## config.mk

```make
export PLATFORM = asap7
export DESIGN_NAME = piso_tx
export DESIGN_NICKNAME = d
export VERILOG_FILES = /design/src/rtl/piso_tx.sv
export SDC_FILE = /design/constraint.sdc
export NUM_CORES = 1
export LEC_CHECK = 0
export ABC_AREA = 1
export BUFFER_PORTS_ARGS = -buffer_cell BUFx4_ASAP7_75t_R
export CORE_MARGIN = 1
export CORE_UTILIZATION = 56
export CORNER = TC
export CTS_BUF_LIST = BUFx8_ASAP7_75t_R BUFx16f_ASAP7_75t_R
export DETAILED_ROUTE_END_ITERATION = 16
export PLACE_DENSITY_LB_ADDON = 0.1
export SLEW_MARGIN = 20
export SYNTH_ARGS = -nofsm -noshare
export SYNTH_HDL_FRONTEND = slang
export SYNTH_SLANG_ARGS = --single-unit
```

## constraint.sdc

```tcl
# times in ps, capacitances in fF
create_clock -name clk -period 310 [get_ports clk]
set_clock_uncertainty 10 [all_clocks]
set_input_delay 15.5 -clock clk [delete_from_list [all_inputs] [get_ports clk]]
set_output_delay 15.5 -clock clk [all_outputs]
set_load 1 [all_outputs]
```

## src/rtl/piso_tx.sv

```systemverilog
// Parallel-in, serial-out transmitter: takes a WIDTH-bit word over valid/ready
// and drives it one bit per clock with a valid strobe and an end-of-word pulse.
module piso_tx #(
  parameter int WIDTH     = 8,
  parameter bit MSB_FIRST = 1'b1
) (
  input  logic             clk,
  input  logic             rst,
  input  logic [WIDTH-1:0] din,
  input  logic             din_valid,
  output logic             din_ready,
  output logic             sout,
  output logic             sout_valid,
  output logic             last,
  output logic             busy,
  output logic [0:0]       state_dbg
);

  // Handshake: a word transfers on a rising edge where din_valid && din_ready.
  // din_ready never depends on din_valid; upstream holds din until accepted.

  localparam int              CW       = $clog2(WIDTH);
  localparam logic [CW-1:0]   CNT_LAST = CW'(WIDTH - 1);
  localparam logic [0:0]      S_IDLE   = 1'b0;
  localparam logic [0:0]      S_SHIFT  = 1'b1;

  logic [0:0]       state, state_n;
  logic [CW-1:0]    cnt, cnt_n;
  logic [WIDTH-1:0] shreg, shreg_n;
  logic             at_last;
  logic             accept;
  logic             head_n;

  assign at_last   = (state == S_SHIFT) && (cnt == CNT_LAST);
  assign din_ready = !rst && ((state == S_IDLE) || at_last);
  assign accept    = din_valid && din_ready;
  assign busy      = (state == S_SHIFT);
  assign state_dbg = state;

  always_comb begin
    state_n = state;
    cnt_n   = cnt;
    shreg_n = shreg;
    if (accept) begin
      // Loading on the last bit keeps the serial stream gapless.
      state_n = S_SHIFT;
      cnt_n   = '0;
      shreg_n = din;
    end else if (state == S_SHIFT) begin
      if (at_last) begin
        state_n = S_IDLE;
        cnt_n   = '0;
        shreg_n = '0;
      end else begin
        cnt_n = cnt + 1'b1;
        if (MSB_FIRST) shreg_n = shreg << 1;
        else           shreg_n = shreg >> 1;
      end
    end
  end

  assign head_n = MSB_FIRST ? shreg_n[WIDTH-1] : shreg_n[0];

  always_ff @(posedge clk) begin
    if (rst) begin
      state      <= S_IDLE;
      cnt        <= '0;
      shreg      <= '0;
      sout       <= 1'b0;
      sout_valid <= 1'b0;
      last       <= 1'b0;
    end else begin
      state      <= state_n;
      cnt        <= cnt_n;
      shreg      <= shreg_n;
      sout       <= (state_n == S_SHIFT) && head_n;
      sout_valid <= (state_n == S_SHIFT);
      last       <= (state_n == S_SHIFT) && (cnt_n == CNT_LAST);
    end
  end

endmodule
```

==> results of run 1 <==
==> sequential cells by signal, summed over array words and instances (netlist names) <==
register and flops:
busy 1, cnt 3, sout 1, shreg 7
last 1
==> layout make-up <==
type / instances / area [µm²] / share of cell area
clock inverters: 1 / 0.0437 / 0.00323
repair buffers: 28 / 2.51 / 0.185
inverters: 8 / 0.365 / 0.0269
clock buffers: 3 / 0.525 / 0.0387
flip-flops and latches: 13 / 3.79 / 0.280
multi-input cells: 49 / 5.45 / 0.402
well taps: 30 / 0.875 / 0.0645
==> power groups by stage <==
stage | combinational (mW) | clock, mW | sequential [mW]
after global routing | 0.0223 | 0.0531 | 0.0550
final | 0.0214 | 0.0507 | 0.0549
after detailed placement | 0.0191 | 0 | 0.0563
after floorplan | 0.0142 | 0 | 0.0553
after CTS | 0.0215 | 0.0504 | 0.0550
after global placement | 0.0189 | 0 | 0.0562
==> per-layer routing <==
metal  vias up  routed length (µm)
M7           -                   0
M3          23                  76
M1         291                   -
M2         344                  61
M4           5                  17
M6           0                   0
M5           0                   2
==> per-stage QoR <==
step,std cells,area (µm²),utilization
2_1_floorplan,75,10.0,-
3_3_place_gp,116,12.1,0.719
3_5_place_dp,116,12.1,0.719
4_1_cts,132,13.6,0.805
5_1_grt,132,13.6,0.805
6_report,132,13.6,0.805
==> how the worst max path moves through the flow <==
stage | end | slack [ps]
2_1_floorplan | last$_SDFF_PP0_ | 89
3_3_place_gp | last$_SDFF_PP0_ | 70
3_5_place_dp | last$_SDFF_PP0_ | 65
4_1_cts | din_ready | 37
5_1_grt | din_ready | 28
6_report | din_ready | 36
==> synthesized netlist by cell type <==
| cell | n |
|---|---|
| OAI21x1 | 1 |
| NOR2x2 | 2 |
| DFFHQNx1 | 13 |
| OR2x2 | 1 |
| INVx1 | 7 |
| NAND2x1 | 3 |
| XNOR2x2 | 1 |
| AO21x1 | 1 |
| OA21x2 | 1 |
| AOI21x1 | 15 |
| BUFx6f | 1 |
| BUFx2 | 4 |
| NOR3x2 | 1 |
| AND3x2 | 2 |
| NAND2x2 | 2 |
| XOR2x2 | 2 |
| NOR2x1 | 9 |
| OR3x1 | 6 |
| AND2x2 | 2 |
| INVx2 | 1 |
==> worst register-to-register path, stage by stage, from the launching register on <==
cell and delay, ps:
DFFHQNx1 82, AOI21x1 62, NOR3x2 48, AOI21x1 25, AOI21x1 11, BUFx2 21
==> cells by family (layout without fill, tap and decap cells) <==
kind of cell / after synthesis / after routing / synth area share
AO/OA/AOI/OAI: 18 / 18 / 0.205
flip-flops: 13 / 13 / 0.377
XOR/XNOR: 3 / 3 / 0.0479
buffers and inverters: 13 / 40 / 0.0798
AND/OR/NAND/NOR: 28 / 28 / 0.290
==> impl_metrics.yaml, run 1 <==
timing:
  final.setup.tns_ps: 0
  rsz0062_at_grt: "false"
  fmax_mhz: 3650
  min_period_ps: 274
  fin_crit_sh: 0.883
  drv_slew: 0
  fin_ws_ps: 36.2
  timing.hold.ws_ps: 10.4
  worst_pin_slew_ps: 88.7
  slew_headroom: 0.723
  setup_viol: 0
  finalHoldViolCount: 0
floorplanning:
  dieArea_um2: 38.9
  core_area_um2: 16.8
  start_util: 0.597
  io_pins: 17
  chipHeight_um: 6.24
  fp.dieW_um: 6.24
  num_rows: 15
global_routing:
  grt_max_degree: 12
  m4_usage: 0.0394
  grtUsageTotal: 0.0611
  grt_pass1_vias: 714
  grt-busiest-layer: "M3"
  grt_pass1_wl_um: 285
  grt_use_m2: 0.118
  overflow: 0
  use_m3: 0.127
power_and_ir_drop:
  p_comb_frac: 0.168
  p_int_mw: 0.0970
  seqPwrFrac: 0.432
  p_clk_frac: 0.399
  total_power_mw: 0.127
  power.static_leakage_nw: 11.9
  switching_power_mw: 0.0300
  swShare: 0.236
  power_density_mw_per_mm2: 9370
  ir_worst_vdd_v: 0.00381
drt:
  drc: 0
  drtIter0Drc: 4
  firstDrtPassIters: 3
  wl_um: 158
  num_vias: 663
  detail-route-antenna-nets: 0
  via_per_inst: 5.02
  post_drt_wl_per_cell_um: 1.20
cts:
  cts_setup_buffers: 0
  cts_max_path_buffers: 2
  cts_max_level: 1
  clock-sinks: 13
  clkTransAtPathRegs_ps: 13
  cts_resized: 0
  numCtsBuffers: 3
  holdBufCountCts: 12
  root_buffer: "BUFx8"
  clk_latency_ps: 43
  cts_tree: "built"
logic_synthesis:
  synth.top_cell.area_share: 0.377
  synth_top_area_cell: "DFFHQNx1"
  ys_warn_count: 1
  netlist_area_um2: 10.0
  syn-num-nets: 86
  yosysSeqAreaShare: 0.377
  ys_ff_latch: 13
  synth.avg_cell_area_um2: 0.134
  netlist_instances: 75
  synthTopCellsByArea: "DFFHQNx1 (38%), AOI21x1 (17%), NOR2x1 (7.8%)"
  synth.distinct_cells: 20
worst_setup_path:
  r2r_end: "shreg[3]$_SDFFE_PP0P_"
  start_kind: "flip-flop"
  critPathBufInv: 1
  crit_chain: "AOI21x1 > NOR2x2 > BUFx4"
  crit_start: "busy$_SDFF_PP0_"
  worst-path-stages: 3
  crit_slowest_cell: "DFFHQNx1"
  cp.arrival_ps: 248
  crit_type: "flip-flop to output pin"
  crit_family: "flip-flops"
  reg2reg_depth: 5
  slowest_delay_ps: 82
  required_ps: 285
  reg2reg_slack_ps: 49
  r2r-start: "busy$_SDFF_PP0_"
  end_kind: "output pin"
  critPathMaxFanout: 10
placement:
  hpwl_um: 124
  port-buffer-count: 16
  post-place-ws_ps: 64.8
  place_congestion: 0.507
outcome:
  status: "finished clean"
final_layout:
  mostFrequentLayoutCell: "BUFx4"
  drive_gt1_frac: 0.451
  n_antenna_cell: 0
  area_delta_synth_final_pct: 35.0
  nets: 114
  final_cell_mix: "BUFx4 (16), AOI21x1 (15), DFFHQNx1 (13)"
  nFillCells: 90
hold_path:
  hold_start: "din[2]"
  hp-class: "input pin to flip-flop"
  hold_depth: 4
  hold_path_end: "shreg[2]$_SDFFE_PP0P_"
job:
  drv_cap: 0
Note: power is estimated with default switching activity, not from simulation.
==> run 2, diff against run 1 <==
--- a/config.mk
+++ b/config.mk
@@ -8,11 +8,12 @@
 export ABC_AREA = 1
 export BUFFER_PORTS_ARGS = -buffer_cell BUFx4_ASAP7_75t_R
 export CORE_MARGIN = 1
-export CORE_UTILIZATION = 56
+export CORE_UTILIZATION = 50
 export CORNER = TC
 export CTS_BUF_LIST = BUFx8_ASAP7_75t_R BUFx16f_ASAP7_75t_R
 export DETAILED_ROUTE_END_ITERATION = 16
 export PLACE_DENSITY_LB_ADDON = 0.1
+export RECOVER_POWER = 100
 export SLEW_MARGIN = 20
 export SYNTH_ARGS = -nofsm -noshare
 export SYNTH_HDL_FRONTEND = slang
==> impl_metrics.yaml, run 2 (synthesis results as in run 1) <==
outcome:
  status: "finished clean"
cts:
  numCtsBuffers: 3
  cts_max_path_buffers: 2
  root_buffer: "BUFx8"
  cts_resized: 0
  cts_setup_buffers: 0
  clk_latency_ps: 43
  holdBufCountCts: 12
  cts_tree: "built"
  clock-sinks: 13
  cts_max_level: 1
  clkTransAtPathRegs_ps: 12
worst_setup_path:
  reg2reg_slack_ps: 33
  slowest_delay_ps: 81
  start_kind: "flip-flop"
  crit_path_end: "shreg[0]$_SDFFE_PP0P_"
  end_kind: "flip-flop"
  crit_type: "flip-flop to flip-flop"
  crit_slowest_cell: "DFFHQNx1"
  r2r-start: "busy$_SDFF_PP0_"
  crit_start: "busy$_SDFF_PP0_"
  cp.arrival_ps: 308
  required_ps: 341
  crit_top_cell: "AOI21x1"
  reg2reg_depth: 5
  crit_chain: "AOI21x1 > NOR3x1 > NAND2x1 > AOI21x1 > BUFx2"
  r2r_end: "shreg[0]$_SDFFE_PP0P_"
  critPathMaxFanout: 10
placement:
  place_area_um2: 12.2
  place_congestion: 0.472
  hpwl_um: 117
  port-buffer-count: 16
  placed_cells: 118
final_layout:
  nets: 114
  n_antenna_cell: 0
  multi_input_area_um2: 5.32
  register_area_um2: 3.79
  largest-register: "shreg"
  mostFrequentLayoutCell: "BUFx4"
  area_delta_synth_final_pct: 34.1
  finalNonFillerCells: 134
  stdcell_area_um2: 13.5
  final_cell_mix: "BUFx4 (16), AOI21x1 (15), DFFHQNx1 (13)"
  drive_gt1_frac: 0.431
  top_regs: "shreg: 7 flops, cnt: 3 flops"
  largest_reg_flops: 7
  nFillCells: 108
drt:
  firstDrtPassIters: 2
  detail-route-antenna-nets: 0
  drt-m2-wl_um: 64
  post_drt_wl_per_cell_um: 1.20
  wl_m3_um: 75
  drtIter0Drc: 9
  wl_m4_um: 13
  wl_um: 161
  drc: 0
  num_vias: 691
  via_per_inst: 5.16
power_and_ir_drop:
  seqPwrFrac: 0.435
  total_power_mw: 0.126
  ir_worst_vdd_v: 0.00342
  power_density_mw_per_mm2: 9360
  p_int_mw: 0.0969
  p_comb_frac: 0.165
  swShare: 0.232
  p_clk_frac: 0.400
  power.static_leakage_nw: 11.8
  switching_power_mw: 0.0293
job:
  drv_cap: 0
timing:
  final.setup.tns_ps: 0
  finalHoldViolCount: 0
  setup_viol: 0
  drv_slew: 0
  slew_headroom: 0.666
  fin_crit_sh: 0.894
  min_period_ps: 277
  rsz0062_at_grt: "false"
  worst_pin_slew_ps: 107
  fmax_mhz: 3610
floorplanning:
  io_pins: 17
  dieArea_um2: 42.0
  core_area_um2: 19.1
  fp.dieW_um: 6.48
  chipHeight_um: 6.48
  start_util: 0.525
  num_rows: 16
hold_path:
  hp-class: "input pin to flip-flop"
  hold_depth: 3
  hold_start: "rst"
global_routing:
  grt_pass1_vias: 689
  grt_max_degree: 12
  overflow: 0
  grt_pass1_wl_um: 293
  grtUsageTotal: 0.0578
run 2: power groups by stage:
stage	Combinational [mW]	Sequential, mW	Clock [mW]
global route	0.0218	0.0551	0.0526
detailed placement	0.0190	0.0563	0
finish	0.0208	0.0549	0.0504
CTS	0.0214	0.0550	0.0510
global placement	0.0189	0.0562	0
floorplan	0.0142	0.0553	0
run 2: worst min path at each step:
stage,endpoint
global route,shreg[3]$_SDFFE_PP0P_
detailed placement,shreg[1]$_SDFFE_PP0P_
finish,shreg[2]$_SDFFE_PP0P_
CTS,shreg[3]$_SDFFE_PP0P_
floorplan,sout$_SDFF_PP0_
global placement,shreg[1]$_SDFFE_PP0P_
run 2: per-stage QoR:
stage	util	worst slack (ps)	hold WS, ps
2_1_floorplan	-	89.4	12.4
3_3_place_gp	0.636	69.5	39.2
3_5_place_dp	0.636	63.8	39.6
4_1_cts	0.712	35.0	8.62
5_1_grt	0.704	17.9	9.02
6_report	0.704	32.9	8.40
run 2: final cells by class:
| class | instances | share of cell area |
|---|---|---|
| clock buffers | 3 | 0.0390 |
| clock inverters | 1 | 0.00325 |
| inverters | 8 | 0.0260 |
| multi-input cells | 49 | 0.395 |
| flip-flops and latches | 13 | 0.281 |
| well taps | 32 | 0.0693 |
| repair buffers | 28 | 0.186 |
run 2: worst max-delay path: cells and delay by family, from the launching register on:
family,cells,cell delay (ps)
simple gates,2,93
flops,1,81
compound gates,2,67
buf+inv,1,21
run 2: layer usage:
| layer | vias to the layer above | share of wire | global-route usage |
|---|---|---|---|
| M7 | - | 0 | 0 |
| M6 | 0 | 0 | 0 |
| M5 | 0 | 0.056 | 0.0451 |
| M4 | 7 | 0.081 | 0.0260 |
| M3 | 24 | 0.47 | 0.103 |
| M2 | 368 | 0.40 | 0.114 |
| M1 | 292 | - | - |
==> run 3, diff against run 2 <==
--- a/config.mk
+++ b/config.mk
@@ -5,7 +5,7 @@
 export SDC_FILE = /design/constraint.sdc
 export NUM_CORES = 1
 export LEC_CHECK = 0
-export ABC_AREA = 1
+export ABC_CLOCK_PERIOD_IN_PS = 310
 export BUFFER_PORTS_ARGS = -buffer_cell BUFx4_ASAP7_75t_R
 export CORE_MARGIN = 1
 export CORE_UTILIZATION = 50
==> impl_metrics.yaml, run 3 <==
global_routing:
  grtUsageTotal: 0.0529
  grt_pass1_wl_um: 280
  overflow: 0
  grt_pass1_vias: 689
  grt_max_degree: 16
logic_synthesis:
  ys_top_cells_by_count: "INVx1 (15), DFFHQNx1 (13), NOR2x1 (9), OA21x2 (9), OA211x2 (8)"
  synth.top_cell.area_share: 0.366
  netlist_area_um2: 10.4
  ys_ff_latch: 13
  synthFlopType: "DFFHQNx1"
  synth_top_area_cell: "DFFHQNx1"
  netlist_instances: 83
  synthTopCellsByArea: "DFFHQNx1 (37%), OA211x2 (9.0%), OA21x2 (8.9%)"
  syn-num-nets: 94
  synth.distinct_cells: 22
  ys_warn_count: 1
  synth.avg_cell_area_um2: 0.125
  postSynth.asyncResetShare: 0
  post-synth-top-count-cell: "INVx1"
  yosysSeqAreaShare: 0.366
placement:
  post-place-ws_ps: 87.0
  placed_cells: 125
  place_congestion: 0.487
  hpwl_um: 126
  port-buffer-count: 16
cts:
  cts_setup_buffers: 0
  cts_max_level: 1
  clk_latency_ps: 43
  cts_resized: 0
  clkTransAtPathRegs_ps: 12
  cts_max_path_buffers: 2
  cts_tree: "built"
  numCtsBuffers: 3
  clock-sinks: 13
  root_buffer: "BUFx8"
power_and_ir_drop:
  switching_power_mw: 0.0275
  power.static_leakage_nw: 11.5
  ir_worst_vdd_v: 0.00360
  total_power_mw: 0.125
  power_density_mw_per_mm2: 9700
  p_comb_frac: 0.148
  p_int_mw: 0.0976
  seqPwrFrac: 0.447
  swShare: 0.220
  p_clk_frac: 0.405
outcome:
  status: "finished clean"
timing:
  drv_slew: 0
  slew_headroom: 0.656
  finalHoldViolCount: 0
  fmax_mhz: 3670
  fin_ws_ps: 37.5
  worst_pin_slew_ps: 110
  setup_viol: 0
  min_period_ps: 273
  final.setup.tns_ps: 0
  fin_crit_sh: 0.879
  rsz0062_at_grt: "false"
drt:
  via_per_inst: 5.84
  detail-route-antenna-nets: 0
  wl_um: 174
  drtIter0Drc: 28
  num_vias: 765
  firstDrtPassIters: 2
  post_drt_wl_per_cell_um: 1.33
  drc: 0
floorplanning:
  chipHeight_um: 6.55
  io_pins: 17
  fp.dieW_um: 6.55
  core_area_um2: 19.4
  dieArea_um2: 42.9
  start_util: 0.535
  num_rows: 16
hold_path:
  hp-class: "input pin to flip-flop"
worst_setup_path:
  critPathMaxFanout: 15
  required_ps: 285
  start_kind: "flip-flop"
  crit_type: "flip-flop to output pin"
  end_kind: "output pin"
  cp.arrival_ps: 247
final_layout:
  area_delta_synth_final_pct: 24.6
  drive_gt1_frac: 0.455
  finalNonFillerCells: 131
  largest-register: "shreg"
  n_antenna_cell: 0
  largest_reg_flops: 7
  finish.utilization: 0.666
  mostFrequentLayoutCell: "INVx1"
  top_regs: "shreg: 7 flops, cnt: 3 flops"
  final_cell_mix: "INVx1 (17), BUFx4 (16), DFFHQNx1 (13)"
  nets: 111
job:
  drv_cap: 0
==> run 3: per-stage QoR <==
stage	hold slack, ps	area (µm²)
6_report	5.05	12.9
5_1_grt	5.24	12.9
4_1_cts	4.41	13.0
3_5_place_dp	26.8	12.3
3_3_place_gp	26.6	12.3
2_1_floorplan	0.209	10.4
==> run 3: critical path, cell delays in order, from the launching register on <==
cell,delay [ps]
DFFHQNx1,96
INVx1,40
AND2x4,33
NOR2x1,9
BUFx4,23
==> run 3: worst paths after layout <==
kind | from | to | slack, ps | depth (start not counted)
worst max-delay path | busy$_SDFF_PP0_ | din_ready | 37 | 4
worst min-delay path | din_valid | busy$_SDFF_PP0_ | 5 | 2
worst max register to register | busy$_SDFF_PP0_ | shreg[6]$_SDFFE_PP0P_ | 70 | 4
worst min register to register | cnt[0]$_SDFF_PP0_ | cnt[2]$_SDFF_PP0_ | 75 | 2
==> run 3: cells by family (layout without fill, tap and decap cells) <==
logic type,after synthesis,count (layout),share of synthesized area
buffers and inverters,23,39,0.144
DFF,13,13,0.366
and+or+nand+nor,21,21,0.203
AOI/OAI and AO/OA,25,25,0.272
xor gates and xnor gates,1,1,0.0155
==> run 3: layout make-up <==
cell class / count / area [µm²]
fill: 116 / 6.46
multi-input combinational: 47 / 5.06
sequential: 13 / 3.79
timing repair buffer: 19 / 1.85
tap: 32 / 0.933
inverter: 16 / 0.700
clock buffer: 3 / 0.525
clock inverter: 1 / 0.0437
==> run 3: power groups by stage <==
stage / clock, mW / sequential, mW / combinational (mW)
after floorplan: 0 / 0.0562 / 0.0151
after global placement: 0 / 0.0574 / 0.0183
after detailed placement: 0 / 0.0574 / 0.0184
after CTS: 0.0510 / 0.0561 / 0.0189
after global routing: 0.0525 / 0.0561 / 0.0193
final: 0.0507 / 0.0560 / 0.0185
==> run 3: routing by layer <==
| metal | global-route usage | vias to the layer above | routed length, µm |
|---|---|---|---|
| M1 | - | 319 | - |
| M2 | 0.107 | 407 | 71 |
| M3 | 0.0965 | 26 | 80 |
| M4 | 0.0210 | 13 | 10 |
| M5 | 0.0369 | 0 | 11 |
| M6 | 0 | 0 | 0 |
| M7 | 0 | - | 0 |
==> run 3: what timing repair did <==
action	CTS	global route
hold buffers	2	0
setup endpoints to repair	0	0
hold endpoints to repair	1	0
